`config.mk`:
```
export PLATFORM = asap7
export DESIGN_NAME = alu_exec_unit
export DESIGN_NICKNAME = d
export VERILOG_FILES = /design/src/rtl/alu_pkg.sv /design/src/rtl/alu_serial_shifter.sv /design/src/rtl/alu_exec_unit.sv
export SDC_FILE = /design/constraint.sdc
export NUM_CORES = 1
export LEC_CHECK = 0
export ABC_AREA = 1
export BUFFER_PORTS_ARGS = -buffer_cell BUFx2_ASAP7_75t_R
export CAP_MARGIN = 20
export CORE_MARGIN = 1.2
export CORE_UTILIZATION = 39
export CORNER = BC
export CTS_CLUSTER_DIAMETER = 50
export CTS_CLUSTER_SIZE = 12
export DETAILED_ROUTE_END_ITERATION = 12
export GPL_TIMING_DRIVEN = 0
export MAX_ROUTING_LAYER = M5
export PLACE_DENSITY = 0.67
export SYNTH_ARGS = -nofsm -noshare
export SYNTH_HDL_FRONTEND = slang
export SYNTH_HIERARCHICAL = 1
export SYNTH_MINIMUM_KEEP_SIZE = 0
export SYNTH_SLANG_ARGS = --single-unit
```
`constraint.sdc`:
```
# times in ps, capacitances in fF
create_clock -name clk -period 860 [get_ports clk]
set_clock_uncertainty 20 [all_clocks]
set_input_delay 129 -clock clk [delete_from_list [all_inputs] [get_ports clk]]
set_output_delay 129 -clock clk [all_outputs]
set_load 3 [all_outputs]
```
`src/rtl/alu_pkg.sv`:
```
// alu_pkg: shared definitions for the execute-stage ALU.
//   - ALU_* : 4-bit alu_ctrl operation codes (1010-1111 are undefined)
//   - ALU_OP_* : 2-bit alu_op encodings fed to the ALU decoder
//   - state_e : execute-unit FSM states
//   - is_shift_op() : true for the serially executed shift codes
package alu_pkg;

  localparam logic [3:0] ALU_ADD  = 4'b0000;
  localparam logic [3:0] ALU_SUB  = 4'b0001;
  localparam logic [3:0] ALU_SLL  = 4'b0010;
  localparam logic [3:0] ALU_SLT  = 4'b0011;
  localparam logic [3:0] ALU_SLTU = 4'b0100;
  localparam logic [3:0] ALU_XOR  = 4'b0101;
  localparam logic [3:0] ALU_SRL  = 4'b0110;
  localparam logic [3:0] ALU_SRA  = 4'b0111;
  localparam logic [3:0] ALU_OR   = 4'b1000;
  localparam logic [3:0] ALU_AND  = 4'b1001;

  localparam logic [1:0] ALU_OP_ADD   = 2'b00;
  localparam logic [1:0] ALU_OP_SUB   = 2'b01;
  localparam logic [1:0] ALU_OP_FUNCT = 2'b10;

  typedef enum logic {
    IDLE  = 1'b0,
    SHIFT = 1'b1
  } state_e;

  function automatic logic is_shift_op(input logic [3:0] ctrl);
    return (ctrl == ALU_SLL) || (ctrl == ALU_SRL) || (ctrl == ALU_SRA);
  endfunction

endpackage

```
`src/rtl/alu_serial_shifter.sv`:
```
// alu_serial_shifter: 1-bit-per-cycle shifter for the execute unit.
// Ports:
//   clk, rst     : clock, synchronous active-high reset
//   clear        : drop any shift in progress (counter to 0)
//   load         : start a shift; load_val/load_left/load_arith/load_cnt
//   first_step   : load_val shifted by one (combinational)
//   shift_out    : working register shifted by one (combinational)
//   done         : final step happens at the coming edge
module alu_serial_shifter
  import alu_pkg::*;
#(
  parameter int unsigned XLEN    = 32,
  parameter int unsigned SHAMT_W = $clog2(XLEN)
) (
  input  logic               clk,
  input  logic               rst,
  input  logic               clear,
  input  logic               load,
  input  logic [XLEN-1:0]    load_val,
  input  logic [SHAMT_W-1:0] load_cnt,
  input  logic               load_left,
  input  logic               load_arith,
  output logic [XLEN-1:0]    first_step,
  output logic [XLEN-1:0]    shift_out,
  output logic               done
);

  logic [XLEN-1:0]    work_q,  work_d;
  logic [SHAMT_W-1:0] cnt_q,   cnt_d;
  logic               left_q,  left_d;
  logic               arith_q, arith_d;

  function automatic logic [XLEN-1:0] shift1(input logic [XLEN-1:0] v,
                                             input logic left,
                                             input logic arith);
    if (left) return {v[XLEN-2:0], 1'b0};
    return {arith & v[XLEN-1], v[XLEN-1:1]};
  endfunction

  assign first_step = shift1(load_val, load_left, load_arith);
  assign shift_out  = shift1(work_q, left_q, arith_q);
  assign done       = (cnt_q == SHAMT_W'(1));

  // The first bit is shifted on the load edge, so load_cnt is the number
  // of steps still to go (total amount minus one).
  always_comb begin
    work_d  = work_q;
    cnt_d   = cnt_q;
    left_d  = left_q;
    arith_d = arith_q;
    if (clear) begin
      cnt_d = '0;
    end else if (load) begin
      work_d  = first_step;
      cnt_d   = load_cnt;
      left_d  = load_left;
      arith_d = load_arith;
    end else if (cnt_q != '0) begin
      work_d = shift_out;
      cnt_d  = cnt_q - SHAMT_W'(1);
    end
  end

  always_ff @(posedge clk) begin
    if (rst) begin
      work_q  <= '0;
      cnt_q   <= '0;
      left_q  <= 1'b0;
      arith_q <= 1'b0;
    end else begin
      work_q  <= work_d;
      cnt_q   <= cnt_d;
      left_q  <= left_d;
      arith_q <= arith_d;
    end
  end

endmodule

```
`src/rtl/alu_exec_unit.sv`:
```
// alu_exec_unit: execute-stage ALU with registered, handshaked output.
// Ports:
//   clk, rst            : clock, synchronous active-high reset
//   flush               : drop in-flight work and the pending result
//   in_valid/in_ready   : upstream handshake for alu_ctrl/op_a/op_b/rd_in
//   out_valid/out_ready : downstream handshake for result/zero/rd_out/illegal
// Single-cycle ops (and shifts by 0 or 1) produce their result one cycle
// after accept; shifts by s>1 use the serial shifter and take s cycles.
module alu_exec_unit
  import alu_pkg::*;
#(
  parameter int unsigned XLEN = 32,
  parameter int unsigned RD_W = 5
) (
  input  logic            clk,
  input  logic            rst,
  input  logic            flush,
  input  logic            in_valid,
  output logic            in_ready,
  input  logic [3:0]      alu_ctrl,
  input  logic [XLEN-1:0] op_a,
  input  logic [XLEN-1:0] op_b,
  input  logic [RD_W-1:0] rd_in,
  output logic            out_valid,
  input  logic            out_ready,
  output logic [XLEN-1:0] result,
  output logic            zero,
  output logic [RD_W-1:0] rd_out,
  output logic            illegal
);

  localparam int unsigned SHAMT_W = $clog2(XLEN);

  state_e          state_q,     state_d;
  logic            out_valid_q, out_valid_d;
  logic [XLEN-1:0] result_q,    result_d;
  logic            zero_q,      zero_d;
  logic [RD_W-1:0] rd_out_q,    rd_out_d;
  logic            illegal_q,   illegal_d;
  logic [RD_W-1:0] rd_shift_q,  rd_shift_d;

  logic [SHAMT_W-1:0] shamt;
  logic               multi_cycle;
  logic               accept;
  logic [XLEN-1:0]    alu_res;
  logic               alu_illegal;
  logic [XLEN-1:0]    sh_first;
  logic [XLEN-1:0]    sh_out;
  logic               sh_done;

  assign shamt       = op_b[SHAMT_W-1:0];
  assign multi_cycle = is_shift_op(alu_ctrl) && (shamt > SHAMT_W'(1));
  assign in_ready    = (state_q == IDLE) && (!out_valid_q || out_ready) && !flush;
  assign accept      = in_valid && in_ready;

  alu_serial_shifter #(
    .XLEN    (XLEN),
    .SHAMT_W (SHAMT_W)
  ) u_shifter (
    .clk        (clk),
    .rst        (rst),
    .clear      (flush),
    .load       (accept && multi_cycle),
    .load_val   (op_a),
    .load_cnt   (shamt - SHAMT_W'(1)),
    .load_left  (alu_ctrl == ALU_SLL),
    .load_arith (alu_ctrl == ALU_SRA),
    .first_step (sh_first),
    .shift_out  (sh_out),
    .done       (sh_done)
  );

  // Shifts by 0 or 1 finish here; longer ones go through SHIFT.
  always_comb begin
    alu_res     = '0;
    alu_illegal = 1'b0;
    case (alu_ctrl)
      ALU_ADD:  alu_res = op_a + op_b;
      ALU_SUB:  alu_res = op_a - op_b;
      ALU_SLT:  alu_res = XLEN'($signed(op_a) < $signed(op_b));
      ALU_SLTU: alu_res = XLEN'(op_a < op_b);
      ALU_XOR:  alu_res = op_a ^ op_b;
      ALU_OR:   alu_res = op_a | op_b;
      ALU_AND:  alu_res = op_a & op_b;
      ALU_SLL, ALU_SRL, ALU_SRA:
                alu_res = (shamt == '0) ? op_a : sh_first;
      default:  alu_illegal = 1'b1;
    endcase
  end

  always_comb begin
    state_d     = state_q;
    out_valid_d = out_valid_q && !out_ready;
    result_d    = result_q;
    zero_d      = zero_q;
    rd_out_d    = rd_out_q;
    illegal_d   = illegal_q;
    rd_shift_d  = rd_shift_q;
    if (flush) begin
      out_valid_d = 1'b0;
      state_d     = IDLE;
    end else if (state_q == SHIFT) begin
      if (sh_done) begin
        out_valid_d = 1'b1;
        result_d    = sh_out;
        zero_d      = (sh_out == '0);
        rd_out_d    = rd_shift_q;
        illegal_d   = 1'b0;
        state_d     = IDLE;
      end
    end else if (accept) begin
      if (multi_cycle) begin
        rd_shift_d = rd_in;
        state_d    = SHIFT;
      end else begin
        out_valid_d = 1'b1;
        result_d    = alu_res;
        zero_d      = (alu_res == '0);
        rd_out_d    = rd_in;
        illegal_d   = alu_illegal;
      end
    end
  end

  always_ff @(posedge clk) begin
    if (rst) begin
      state_q     <= IDLE;
      out_valid_q <= 1'b0;
      result_q    <= '0;
      zero_q      <= 1'b1;
      rd_out_q    <= '0;
      illegal_q   <= 1'b0;
      rd_shift_q  <= '0;
    end else begin
      state_q     <= state_d;
      out_valid_q <= out_valid_d;
      result_q    <= result_d;
      zero_q      <= zero_d;
      rd_out_q    <= rd_out_d;
      illegal_q   <= illegal_d;
      rd_shift_q  <= rd_shift_d;
    end
  end

  assign out_valid = out_valid_q;
  assign result    = result_q;
  assign zero      = zero_q;
  assign rd_out    = rd_out_q;
  assign illegal   = illegal_q;

endmodule

```
# Word-level counts from Yosys, hierarchy flattened

Index checks and enable logic that the tools add are counted.

Logic and storage cells: 100
Bits of input ports: 78
Output and inout port bits: 41
Flip-flop bits (word level): 85

Bitwise operators: 7
Muxes and demuxes: 37
Reductions and logical operators: 26
Equal/unequal tests: 12
Add/subtract/negate cells: 4
$lt $le $gt $ge: 3

Operators with widths:

| kind                  | number |
|---|---|
| $mux W32              | 11 |
| $pmux W32 S8          | 1 |
| $logic_not A32 Y1     | 2 |
| $lt A32 B32 Y1        | 2 |
| $add A32 B32 Y32      | 1 |
| $and A32 B32 Y32      | 1 |
| $or A32 B32 Y32       | 1 |
| $sub A32 B32 Y32      | 1 |
| $xor A32 B32 Y32      | 1 |
| $mux W5               | 6 |
| $mux W1               | 19 |
| $eq A4 B3 Y1 const B  | 4 |
| $reduce_or A10 Y1     | 1 |
| $sub A5 B1 Y5 const B | 2 |
| $eq A4 B2 Y1 const B  | 2 |
| $eq A4 B4 Y1 const B  | 2 |
| $reduce_and A4 Y1     | 2 |
| $logic_and A1 B1 Y1   | 6 |
| $eq A5 B1 Y1 const B  | 1 |
| $gt A5 B1 Y1 const B  | 1 |
| $logic_not A5 Y1      | 1 |
| $reduce_bool A5 Y1    | 1 |
| $eq A4 B1 Y1 const B  | 1 |
| $logic_not A4 Y1      | 1 |
| 10 further kinds      | 18 |

# Logic depth before layout (Yosys ltp)

Gate-level depths: netlist (run 1).

Depth after elaboration: 9
Gate-level depth with buffers: 21
Mapped depth without buffers: 20

# Cells and area by module

Netlist (run 1), hierarchy kept.

By module, submodules not included:

| module             | cells each | area each (um2) | seq. area each (um2) | times used |
|---|---|---|---|---|
| alu_exec_unit      | 1,559      | 160.322         | 13.414               | 1 |
| alu_serial_shifter | 526        | 56.949          | 11.372               | 1 |

# Worst setup path after synthesis (run 1)

OpenSTA, ideal clock, no wires.

Path type: input-to-reg
Start point: input port op_b[20]
End point: register zero_q, in the netlist zero
Required time: 830.6 ps
Arrival time: 445.5 ps
Stages: 21
Setup time: 9.4 ps
Setup slack: 385.2 ps
Buffers on the path: 1
Path through: BUFx4f > XNOR2x2 > NAND2x2 > INVx1 > NAND2x1 > NOR2x2 > NAND2x1 > AOI21x1 > NOR2x1 > OA21x2 > FAx1 > OR5x1 > OA211x2 > NAND2x1 > AOI21x1 > NAND3x1 > NOR2x1 > NAND2x2 > NOR2x2 > AOI21x1 > OAI21x1

Cells in the longest elaborated chain, start to end: 6
Elaborated cells between the ends (all ways): 12
Classes of those cells: 2 x add/sub; 2 x order compare; 4 x mux; 3 x bitwise; 1 x reduce/logical

RTL lines:

| what                                           | line                 | text |
|---|---|---|
| from (decl)                                    | alu_exec_unit.sv:22  | `input logic [XLEN-1:0] op_b,` |
| $sub A32 B32 Y32, or another cell as far along | alu_exec_unit.sv:79  | `ALU_SUB: alu_res = op_a - op_b;` |
| $pmux W32 S8 (*)                               | alu_exec_unit.sv:77  | `case (alu_ctrl)` |
| $logic_not A32 Y1 (*)                          | alu_exec_unit.sv:118 | `zero_d = (alu_res == '0);` |
| $mux W1 (*)                                    | alu_exec_unit.sv:112 | `if (multi_cycle) begin` |
| $mux W1 (*)                                    | alu_exec_unit.sv:111 | `end else if (accept) begin` |
| $mux W1 (*)                                    | alu_exec_unit.sv:102 | `end else if (state_q == SHIFT) begin` |
| to (signal assigned)                           | alu_exec_unit.sv:138 | `zero_q <= zero_d;` |
| to (decl)                                      | alu_exec_unit.sv:37  | `logic zero_q, zero_d;` |

Mark *: on every way between the ends. The rest lies on a longest branch, timed or not. The select of a mux whose other input is x is not followed.
A chain may end at the register's enable or synchronous reset.

# Worst setup path after layout (run 1)

Start point: input port op_a[24]
End point: register zero_q, in the netlist zero

Cells in the longest elaborated chain, start to end: 8
Elaborated cells between the ends (all ways): 15
Classes of those cells: 2 x add/sub; 2 x order compare; 7 x mux; 3 x bitwise; 1 x reduce/logical

RTL lines:

| what                                                                     | line                 | text |
|---|---|---|
| from (decl)                                                              | alu_exec_unit.sv:21  | `input logic [XLEN-1:0] op_a,` |
| parallel branches: the longest is 3 deep, another holds $sub A32 B32 Y32 | n/a                  |  |
| $pmux W32 S8 (*)                                                         | alu_exec_unit.sv:77  |  |
| $logic_not A32 Y1 (*)                                                    | alu_exec_unit.sv:118 |  |
| $mux W1 (*)                                                              | alu_exec_unit.sv:112 |  |
| $mux W1 (*)                                                              | alu_exec_unit.sv:111 |  |
| $mux W1 (*)                                                              | alu_exec_unit.sv:102 |  |

Every way passes the cells marked *. The select of a mux whose other input is x is not followed.

==> results of run 1 <==
-- area by class of cell --
type,count,area (um2)
Sequential cell,85,24.8
Inverter,280,12.5
Buffer,109,10.9
Clock inverter,6,1.02
Timing Repair Buffer,97,7.07
Fill cell,2873,314
Clock buffer,10,2.01
Tap cell,172,5.02
Multi-Input combinational cell,1611,169
-- stage by stage --
step	cells	hold WS [ps]	utilization (%)	worst slack (ps)
after floorplan	2085	24.0	-	385
after global placement	2354	25.6	42.0	323
after detailed placement	2354	25.5	42.0	323
after CTS	2370	26.0	42.5	375
after global routing	2370	27.8	42.5	363
final	2370	25.9	42.5	365
-- state kept, by name, summed over array words and instances, names as in the netlist --
signal	flops
zero	1
state_q	1
illegal	1
u_shifter/cnt_q	5
u_shifter/arith_q	1
rd_shift_q	5
rd_out	5
out_valid	1
u_shifter/left_q	1
result	32
u_shifter/work_q	32
-- metal layers --
layer | GRT usage (%) | wire length [um] | vias up
M3 | 22.7 | 3070 | 1381
M6 | - | 0 | 0
M2 | 28.1 | 2520 | 9865
M4 | 3.10 | 834 | 130
M1 | - | - | 6916
M7 | - | 0 | -
M5 | 1.62 | 137 | 0
-- power groups by stage --
stage	Clock, mW	Combinational (mW)	Sequential, mW
6_report	0.133	0.414	0.184
5_1_grt	0.139	0.427	0.184
2_1_floorplan	0	0.348	0.187
3_3_place_gp	0	0.406	0.189
3_5_place_dp	0	0.409	0.189
4_1_cts	0.134	0.410	0.184
-- Yosys cell counts (2+ instances only) --
cell	n	area (um2)
FAx1	3	0.612
BUFx2	51	3.72
OR2x2	12	1.05
AND2x4	4	0.583
NAND2x2	34	4.96
BUFx6f	20	2.92
MAJx2	3	0.394
AND2x2	67	5.86
NOR2x2	17	2.48
OA211x2	19	2.22
NAND2x1	337	29.5
INVx1	268	11.7
XOR2x2	35	5.61
BUFx12f	2	0.525
AO21x1	113	9.89
AOI221x1	4	0.816
BUFx5	3	0.350
OA21x2	98	10.0
OAI22x1	6	0.875
XNOR2x2	29	4.65
BUFx4f	10	1.17
INVx2	10	0.583
AO221x1	12	1.75
AO32x1	3	0.350
AND3x1	16	1.40
DFFHQNx1	85	24.8
OR5x1	6	0.700
NAND3x1	20	3.21
AOI211x1	7	1.22
NOR2x1	324	28.3
NOR3x1	12	1.92
OR4x1	5	0.510
NAND3x2	2	0.583
OR4x2	2	0.233
AOI21x1	166	19.4
BUFx3	21	1.84
XOR2x1	3	0.525
AO22x1	3	0.394
OAI21x1	243	28.3
BUFx8	2	0.350
-- cells by family (layout without fill, tap and decap cells) --
family | count (synthesis) | in the layout | synth area share, %
AND/OR/NAND/NOR | 860 | 860 | 37.5
AO/OA/AOI/OAI | 677 | 677 | 34.8
buffers and inverters | 389 | 502 | 10.8
flip-flops | 85 | 85 | 11.4
XOR/XNOR | 68 | 68 | 5.05
adder cells (fa/ha/maj) | 6 | 6 | 0.463
-- critical path: stages --
cell     delay [ps]
BUFx2            20
XNOR2x2          41
NAND2x1          25
NOR2x1           21
AND2x2           23
NAND2x1          14
AOI21x1          16
NOR2x1           15
OA21x2           22
FAx1             16
OR5x1            35
OA211x2          27
NAND2x1          13
AOI21x1          14
NAND3x1          18
NOR2x1           16
NAND2x2          13
NOR2x2            9
AOI21x1          11
OAI21x1           8
-- how the worst max path moves through the flow --
stage / startpoint / endpoint / slack, ps / cells past startpoint
finish: op_a[24] / zero$_SDFFE_PP1P_ / 365 / 20
global placement: op_a[13] / zero$_SDFFE_PP1P_ / 323 / 21
detailed placement: op_a[13] / zero$_SDFFE_PP1P_ / 323 / 21
floorplan: op_b[20] / zero$_SDFFE_PP1P_ / 385 / 21
CTS: op_a[13] / zero$_SDFFE_PP1P_ / 375 / 21
global route: op_a[13] / zero$_SDFFE_PP1P_ / 363 / 21
==> reports/metrics.cfg, run 1 <==
[grt]
grt_pass1_vias=16000
grt_usage_pct=14.9
grt_pass1_wl_mm=9.49
grt_max_degree=17
grt_overflow=0

[route]
avgViaCountPerCell=7.72
wl_per_cell_um=2.77
drt-pass1-iter-count=7
num_vias=18300
wirelength_mm=6.56
first_iter_violations=369
drc_errors=0
ant_nets=0

[synthesis]
ys_async_sr_fraction_pct=0
synth_top_flop_cell=DFFHQNx1
ys_warn_count=33
post_synth.cell_area_avg_um2=0.104
syn-num-nets=2166
syn_area_um2=217
ys_types=48
ys_seq_area_share_pct=11.4
syn-instance-count=2085
synth_seq_cells=85

[pwr]
power_switching_share_pct=46.2
clock_power_share_pct=18.2
p_sw_mw=0.337
power_mw=0.731
vdd_ir_drop_max_mv=1.33
combPwrFrac_pct=56.6
p_int_mw=0.393
pwr-share-seq_pct=25.1
p_leak_nw=156
p_per_area_nw_per_um2=3140

[final_layout]
final_common_cell=NAND2x1
drive_above_1_share_pct=25.4
syn_to_final_growth_pct=6.96
final_net_count=2274
n_antenna_cell=0
mostFrequentLayoutCells=NAND2x1 (337), NOR2x1 (324), INVx1 (268)
finalInstanceArea_um2=232

[sta]
timing_hold_violations_final=0
timing.final.crit_share_pct=57.5
timing.setup.tns_ps=0
slew-limit-headroom_pct=75.6
fin_crit_ps=495
tightest_slew_ps=78.1
clock.fmax_ghz=2.02
setup_viol=0
rsz0062_at_grt=false
slew_viol_final=0

[setup_path]
r2r_slack_ps=537
startpoint_type=input pin
cp_max_fo=9
cp-end-kind=flop
worstSetupPathType=input pin to flop
cp.arrival_ps=516
r2r-start=out_valid$_SDFF_PP0_
r2r_cells=13
regToRegEndpoint=u_shifter/work_q[25]$_SDFFE_PP0P_
required_ps=881

[cts]
clkTransAtPathRegs_ps=16
cts_tree=built
clk_root_buffer_cell=BUFx8
cts_hold_buffers=0
clk-insertion-delay-late_ps=43
cts_setup_buffers=0
cts.sinks=85
cts_buffer_depth=2
cts_buffers=9
htree_levels=3
post_cts_resized=0

[placement]
post_dp_cell_area_um2=229
io_buffers=97
routabilityCongestion=0.755
place_hpwl_mm=5.67

[floorplanning]
dieHeight_um=26.0
die_area_um2=676
coreArea_um2=547
initial_core_util_pct=39.7
ios=119
rows=86
die_w_um=26.0

[min_path]
whs_endpoint=rd_out[0]$_SDFFE_PP0P_
whs_path_depth=2
hold_start=rd_out[0]$_SDFFE_PP0P_
hold_path.class=flop to flop

[flow_run]
cap_violations=0

[status]
status=complete, no violations

Power figures use the tool's default switching activity.
==> inputs of run 2 (changes only) <==
--- a/config.mk
+++ b/config.mk
@@ -5,7 +5,7 @@
 export SDC_FILE = /design/constraint.sdc
 export NUM_CORES = 1
 export LEC_CHECK = 0
-export ABC_AREA = 1
+export ABC_AREA = 0
 export BUFFER_PORTS_ARGS = -buffer_cell BUFx2_ASAP7_75t_R
 export CAP_MARGIN = 20
 export CORE_MARGIN = 1.2
@@ -16,7 +16,7 @@
 export DETAILED_ROUTE_END_ITERATION = 12
 export GPL_TIMING_DRIVEN = 0
 export MAX_ROUTING_LAYER = M5
-export PLACE_DENSITY = 0.67
+export PLACE_DENSITY = 0.69
 export SYNTH_ARGS = -nofsm -noshare
 export SYNTH_HDL_FRONTEND = slang
 export SYNTH_HIERARCHICAL = 1
==> constraint.sdc (replaced) <==
# times in ps, capacitances in fF
create_clock -name clk -period 445 [get_ports clk]
set_clock_uncertainty 20 [all_clocks]
set_input_delay 66.75 -clock clk [delete_from_list [all_inputs] [get_ports clk]]
set_output_delay 66.75 -clock clk [all_outputs]
set_load 3 [all_outputs]
==> run 2 against run 1 <==
Count of clock-buffer cells in the layout grew 3; clock power is 70% higher; wire length fell by 13%; non-clock buffer count up 40; die area shrank 14%; register-to-register slack worse by 420 ps; first-iteration DRC count grew 17%; critical path depth is 2 lower; core utilization increased by 0.75 points; cell count is 18% lower; critical endpoint unchanged.
==> reports/metrics.cfg, run 2 <==
[status]
status=complete, no violations  ; unchanged

[route]
num_vias=16700  ; was 18300
avgViaCountPerCell=8.64  ; was 7.72
drt-pass1-iter-count=7  ; unchanged
wl_per_cell_um=2.95  ; was 2.77 um
m4_length_um=729  ; was 834 um
wl_m3_mm=2.73  ; was 3.07 mm
wirelength_mm=5.71  ; was 6.56 mm
ant_nets=0  ; unchanged
drc_errors=0  ; unchanged
first_iter_violations=433  ; was 369
m2_length_mm=2.06  ; was 2.52 mm

[setup_path]
worstPathCellList=BUFx6f > CKINVDCx16 > BUFx12f > AND3x4 > BUFx4f > AND2x2 > AO21x1 > NAND2x1 > AO21x1 > AND4x1 > AO32x1 > AND5x1 > AND4x1 > AND5x1 > AND5x1 > AND5x1 > AND4x1 > OA21x2  ; was BUFx2 > XNOR2x2 > NAND2x1 > NOR2x1 > AND2x2 > NAND2x1 > AOI21x1 > NOR2x1 > OA21x2 > FAx1 > OR5x1 > OA211x2 > NAND2x1 > AOI21x1 > NAND3x1 > NOR2x1 > NAND2x2 > NOR2x2 > AOI21x1 > OAI21x1
cp-end-kind=flop  ; unchanged
critical_path.slowest_cell=AND3x4  ; was XNOR2x2
crit_family=simple AND/OR/NAND/NOR gates  ; unchanged
worstSetupPathType=input pin to flop  ; unchanged
slowest_delay_ps=32  ; was 41 ps
r2r_slack_ps=121  ; was 537 ps
cp_common_cell=AND5x1
cp.arrival_ps=454  ; was 516 ps
cp_max_fo=28  ; was 9
startpoint_type=input pin  ; unchanged
path_buf_inv=4  ; was 1
required_ps=458  ; was 881 ps

[grt]
grt_pass1_wl_mm=8.30  ; was 9.49 mm
grt_overflow=0  ; unchanged
grt_max_degree=20  ; was 17
grt_pass1_vias=14300  ; was 16000
grt_usage_pct=14.7  ; was 14.9%

[final_layout]
stdcell_count=1936  ; was 2370
final_util_pct=43.3  ; was 42.5%
final_common_cell=BUFx2  ; was NAND2x1
syn_to_final_growth_pct=8.95  ; was 6.96%
drive_above_1_share_pct=47.0  ; was 25.4%
n_antenna_cell=0  ; unchanged
final_net_count=1854  ; was 2274
finalInstanceArea_um2=199  ; was 232 um2
mostFrequentLayoutCells=BUFx2 (209), INVx1 (192), AND2x2 (152)  ; was NAND2x1 (337), NOR2x1 (324), INVx1 (268)

[pwr]
vdd_ir_drop_max_mv=4.09  ; was 1.33 mV
p_leak_nw=135  ; was 156 nW
p_per_area_nw_per_um2=5650  ; was 3140 nW/um2

[synthesis]
ys_seq_area_share_pct=13.5  ; was 11.4%
synth_area_leaders=DFFHQNx1 (14%), AND2x2 (7.3%), AO21x1 (6.9%)  ; was NAND2x1 (14%), NOR2x1 (13%), OAI21x1 (13%)
syn-num-nets=1735  ; was 2166
synth_area_leader_cell=DFFHQNx1  ; was NAND2x1
synth_most_common_cell=INVx1  ; was NAND2x1
syn-instance-count=1654  ; was 2085
ys_async_sr_fraction_pct=0  ; unchanged
post_synth.cell_area_avg_um2=0.111  ; was 0.104 um2
syn_area_um2=183  ; was 217 um2
ys_warn_count=33  ; unchanged
synth_top_flop_cell=DFFHQNx1  ; unchanged
ys_top_cells_by_count=INVx1 (194), AND2x2 (152), AO21x1 (145)  ; was NAND2x1 (337), NOR2x1 (324), INVx1 (268)
ys_types=47  ; was 48
synth_top_area_share_pct=13.5  ; was 13.6%
synth_seq_cells=85  ; unchanged

[cts]
cts_hold_buffers=0  ; unchanged
cts_buffer_depth=2  ; unchanged
cts_tree=built  ; unchanged
clk_root_buffer_cell=BUFx8  ; unchanged
cts.sinks=85  ; unchanged
cts_buffers=9  ; unchanged
clk-insertion-delay-late_ps=43  ; about the same
htree_levels=3  ; unchanged
clkTransAtPathRegs_ps=12  ; was 16 ps

[placement]
dpl.cell_count=1916  ; was 2354
place_hpwl_mm=4.70  ; was 5.67 mm
routabilityCongestion=0.693  ; was 0.755
io_buffers=104  ; was 97
post_dp_cell_area_um2=197  ; was 229 um2

[floorplanning]
die_w_um=24.1  ; was 26.0 um
rows=79  ; was 86
initial_core_util_pct=39.7  ; about the same
dieHeight_um=24.1  ; was 26.0 um
die_area_um2=579  ; was 676 um2
coreArea_um2=461  ; was 547 um2
ios=119  ; unchanged

[sta]
slew_viol_final=0  ; unchanged
tightest_slew_ps=56.1  ; was 78.1 ps
slew-limit-headroom_pct=82.5  ; was 75.6%
setup_viol=0  ; unchanged
clock.fmax_ghz=2.26
fin_crit_ps=442
timing.setup.tns_ps=0  ; unchanged
rsz0062_at_grt=false  ; unchanged
timing.final.crit_share_pct=99.3
timing_hold_violations_final=0  ; unchanged

[min_path]
hold_path.class=flop to flop  ; unchanged

[flow_run]
cap_violations=0  ; unchanged

-- run 2: power breakdown --
part	switching (mW)	internal [mW]
logic	0.320	0.269
registers	0.00674	0.304
clock network	0.105	0.121
-- run 2: final timing paths --
check                                             start                                end  cells past startpoint
worst min-delay path            result[30]$_SDFFE_PP0P_            result[30]$_SDFFE_PP0P_                      1
worst min register to register  result[30]$_SDFFE_PP0P_            result[30]$_SDFFE_PP0P_                      1
worst max-delay path                        alu_ctrl[0]                  zero$_SDFFE_PP1P_                     18
worst max register to register       state_q$_SDFF_PP0_  u_shifter/work_q[15]$_SDFFE_PP0P_                     11
-- run 2: metrics by stage --
step	hold slack, ps	setup slack [ps]	power, mW
global route	22.4	0.0327	1.15
floorplan	19.0	-0.637	0.793
CTS	20.9	0.303	1.12
detailed placement	20.1	-83.3	0.897
finish	20.7	3.22	1.13
global placement	20.2	-84.3	0.894
-- run 2: per-layer routing --
metal,part of all wire [%],GRT usage (%)
M5,3.2,2.31
M3,48,23.0
M7,0,-
M6,0,-
M2,36,26.3
M4,13,3.12
-- run 2: what timing repair did --
item,in CTS,in global routing
endpoints found under the setup margin,2,1
pin swaps,7,9
setup buffers,7,3
cloned,0,0
resized for setup,7,2
-- run 2: layout make-up --
class                   count  area [um2]
fillers                  2400         261
flip-flops and latches     85        24.8
clock buffers              13        2.07
plain buffers             132        11.4
inverters                 195        9.00
repair buffers            114        8.53
well taps                 158        4.61
clock inverters             3       0.219
multi-input cells        1236         139
-- run 2: kinds of logic after synthesis --
family | count (synthesis) | synth area share [%]
adders and majority gates | 92 | 6.72
and+or+nand+nor | 518 | 25.5
AOI/OAI and AO/OA | 579 | 39.3
buffers and inverters | 333 | 10.8
DFF | 85 | 13.5
xor gates and xnor gates | 47 | 4.12
==> inputs of run 3 (changes only) <==
==> constraint.sdc (replaced) <==
# times in ps, capacitances in fF
create_clock -name clk -period 406 [get_ports clk]
set_clock_uncertainty 20 [all_clocks]
set_input_delay 60.9 -clock clk [delete_from_list [all_inputs] [get_ports clk]]
set_output_delay 60.9 -clock clk [all_outputs]
set_load 3 [all_outputs]
==> run 3 against run 2 <==
The run now ends with setup timing unresolved; via count rose by 2.3%; hold slack worse by 0.36 ps; first-iteration DRC count grew 13%; final area rose by 3.5%; global-route usage increased by 0.097 points.
==> reports/metrics.cfg, run 3 (synthesized netlist as in run 2, its figures left out) <==
[grt]
grt_pass1_vias=14700  ; was 14300
grt_usage_pct=14.8  ; was 14.7%
grt_overflow=0  ; unchanged
grt_max_degree=35  ; was 20
grt_pass1_wl_mm=8.36  ; was 8.30 mm

[cts]
cts_hold_buffers=0  ; unchanged
cts.sinks=85  ; unchanged
htree_levels=3  ; unchanged
clk_root_buffer_cell=BUFx8  ; unchanged
cts_tree=built  ; unchanged
cts_buffer_depth=2  ; unchanged
clkTransAtPathRegs_ps=12  ; about the same
clk-insertion-delay-late_ps=42  ; was 43 ps
cts_buffers=9  ; unchanged

[sta]
fin_crit_ps=407
slew_viol_final=0  ; unchanged
slew-limit-headroom_pct=82.5  ; about the same
tightest_slew_ps=56.1  ; about the same
timing.final.crit_share_pct=100
setup_viol=2  ; was 0
timing_hold_violations_final=0  ; unchanged
worst_slack_ps=-1.47  ; was 3.22 ps
clock.fmax_ghz=2.45

[setup_path]
cp.arrival_ps=420  ; was 454 ps
r2r_slack_ps=80  ; was 121 ps
startpoint_type=input pin  ; unchanged
regToRegEndpoint=u_shifter/work_q[21]$_SDFFE_PP0P_  ; was u_shifter/work_q[15]$_SDFFE_PP0P_
required_ps=419  ; was 458 ps
r2r-start=state_q$_SDFF_PP0_  ; unchanged
cp-end-kind=flop  ; unchanged
r2r_cells=11  ; unchanged
cp_max_fo=8  ; was 28
worstSetupPathType=input pin to flop  ; unchanged

[placement]
place_hpwl_mm=4.74  ; was 4.70 mm
dp_slack_ps=-118  ; was -83.3 ps
routabilityCongestion=0.690  ; was 0.693
dpl.cell_count=1916  ; unchanged
io_buffers=104  ; unchanged

[min_path]
hold_start=result[19]$_SDFFE_PP0P_  ; was result[30]$_SDFFE_PP0P_
hold_path.class=flop to flop  ; unchanged
whs_endpoint=result[19]$_SDFFE_PP0P_  ; was result[30]$_SDFFE_PP0P_
whs_path_depth=1  ; unchanged

[pwr]
vdd_ir_drop_max_mv=4.85  ; was 4.09 mV
power_mw=1.32  ; was 1.13 mW
p_per_area_nw_per_um2=6380  ; was 5650 nW/um2
p_leak_nw=142  ; was 135 nW

[flow_run]
cap_violations=0  ; unchanged

[floorplanning]
initial_core_util_pct=39.7  ; unchanged
die_w_um=24.1  ; unchanged
coreArea_um2=461  ; unchanged
ios=119  ; unchanged
rows=79  ; unchanged
dieHeight_um=24.1  ; unchanged
die_area_um2=579  ; unchanged

[route]
m2_length_mm=2.09  ; was 2.06 mm
wl_m3_mm=2.80  ; was 2.73 mm
m4_length_um=750  ; was 729 um
ant_nets=0  ; unchanged
wl_per_cell_um=2.94  ; was 2.95 um
first_iter_violations=490  ; was 433
drc_errors=0  ; unchanged
num_vias=17100  ; was 16700
wirelength_mm=5.85  ; was 5.71 mm
avgViaCountPerCell=8.60  ; was 8.64
drt-pass1-iter-count=5  ; was 7

[final_layout]
drive_above_1_share_pct=49.1  ; was 47.0%
stdcell_count=1990  ; was 1936
fillCellCount=2389  ; was 2400
final_util_pct=44.8  ; was 43.3%
mostFrequentLayoutCells=INVx1 (188), BUFx2 (180), AND2x2 (150)  ; was BUFx2 (209), INVx1 (192), AND2x2 (152)
final_net_count=1908  ; was 1854
n_antenna_cell=0  ; unchanged
syn_to_final_growth_pct=12.8  ; was 8.95%
final_common_cell=INVx1  ; was BUFx2

[status]
status=finished with violations  ; was complete, no violations
violations=setup timing

## run 3: cell count changes in the layout (fill, tap and decap cells not counted), sizes merged
| cell | change |
|---|---|
| BUF | +53 |
| INV | +1 |
## run 3: cell type report
type                    count  area (um2)  area share, %
flip-flops and latches     85        24.8           12.0
plain buffers             126        11.6           5.63
inverters                 195        9.08           4.40
clock inverters             3       0.262          0.127
multi-input cells        1236         139           67.4
repair buffers            173        14.2           6.88
well taps                 158        4.61           2.23
clock buffers              13        2.55           1.24
repair inverters            1       0.117         0.0565
## run 3: worst max-delay path by stage
stage                startpoint           endpoint  slack, ps  cells past startpoint
detailed placement  alu_ctrl[0]  zero$_SDFFE_PP1P_       -118                     21
finish                  op_a[3]  zero$_SDFFE_PP1P_         -1                     18
global route           op_b[21]  zero$_SDFFE_PP1P_         -1                     17
CTS                    op_a[15]  zero$_SDFFE_PP1P_        0.3                     17
floorplan           alu_ctrl[0]  zero$_SDFFE_PP1P_        -34                     20
global placement    alu_ctrl[0]  zero$_SDFFE_PP1P_       -118                     21
## run 3: stage by stage
stage	hold slack, ps	cell area [um2]	setup TNS, ps
final	20.4	206	-2.05
after global placement	20.3	198	-1626
after CTS	19.2	201	0
after floorplan	19.0	185	-39.5
after detailed placement	20.3	198	-1698
after global routing	18.6	206	-1.18
## run 3: critical path, stage by stage
cell and delay [ps]:
BUFx2 15, BUFx3 21, XNOR2x2 26, AND2x2 18, AO21x2 18, AO21x2 21
AO21x2 21, AOI211x1 21, MAJx2 27, MAJx2 21, FAx1 20, INVx1 8
AO32x1 23, AO21x1 20, AOI211x1 15, AND3x1 20, AND4x1 23, OA21x2 16
## run 3: where the power goes
| group | internal (mW) | switching, mW |
|---|---|---|
| combinational | 0.321 | 0.360 |
| sequential | 0.333 | 0.00736 |
| clock | 0.174 | 0.120 |
| total | 0.828 | 0.487 |
## run 3: what timing repair did
action                                  CTS  global route
endpoints found under the setup margin    3             2
setup buffers                            19            50
hold endpoints to repair                  0             0
gates resized for setup                  25            31
pin swaps                                16            36
cloned                                    0             1
## run 3: metal layers
layer  vias to the layer above  part of all wire [%]  track usage [%]
M7                           -                     0                -
M6                           0                     0                -
M5                           0                   3.7             2.72
M3                        1443                    48             23.2
M2                        9249                    36             26.3
M1                        6241                     -                -
M4                         176                    13             2.88
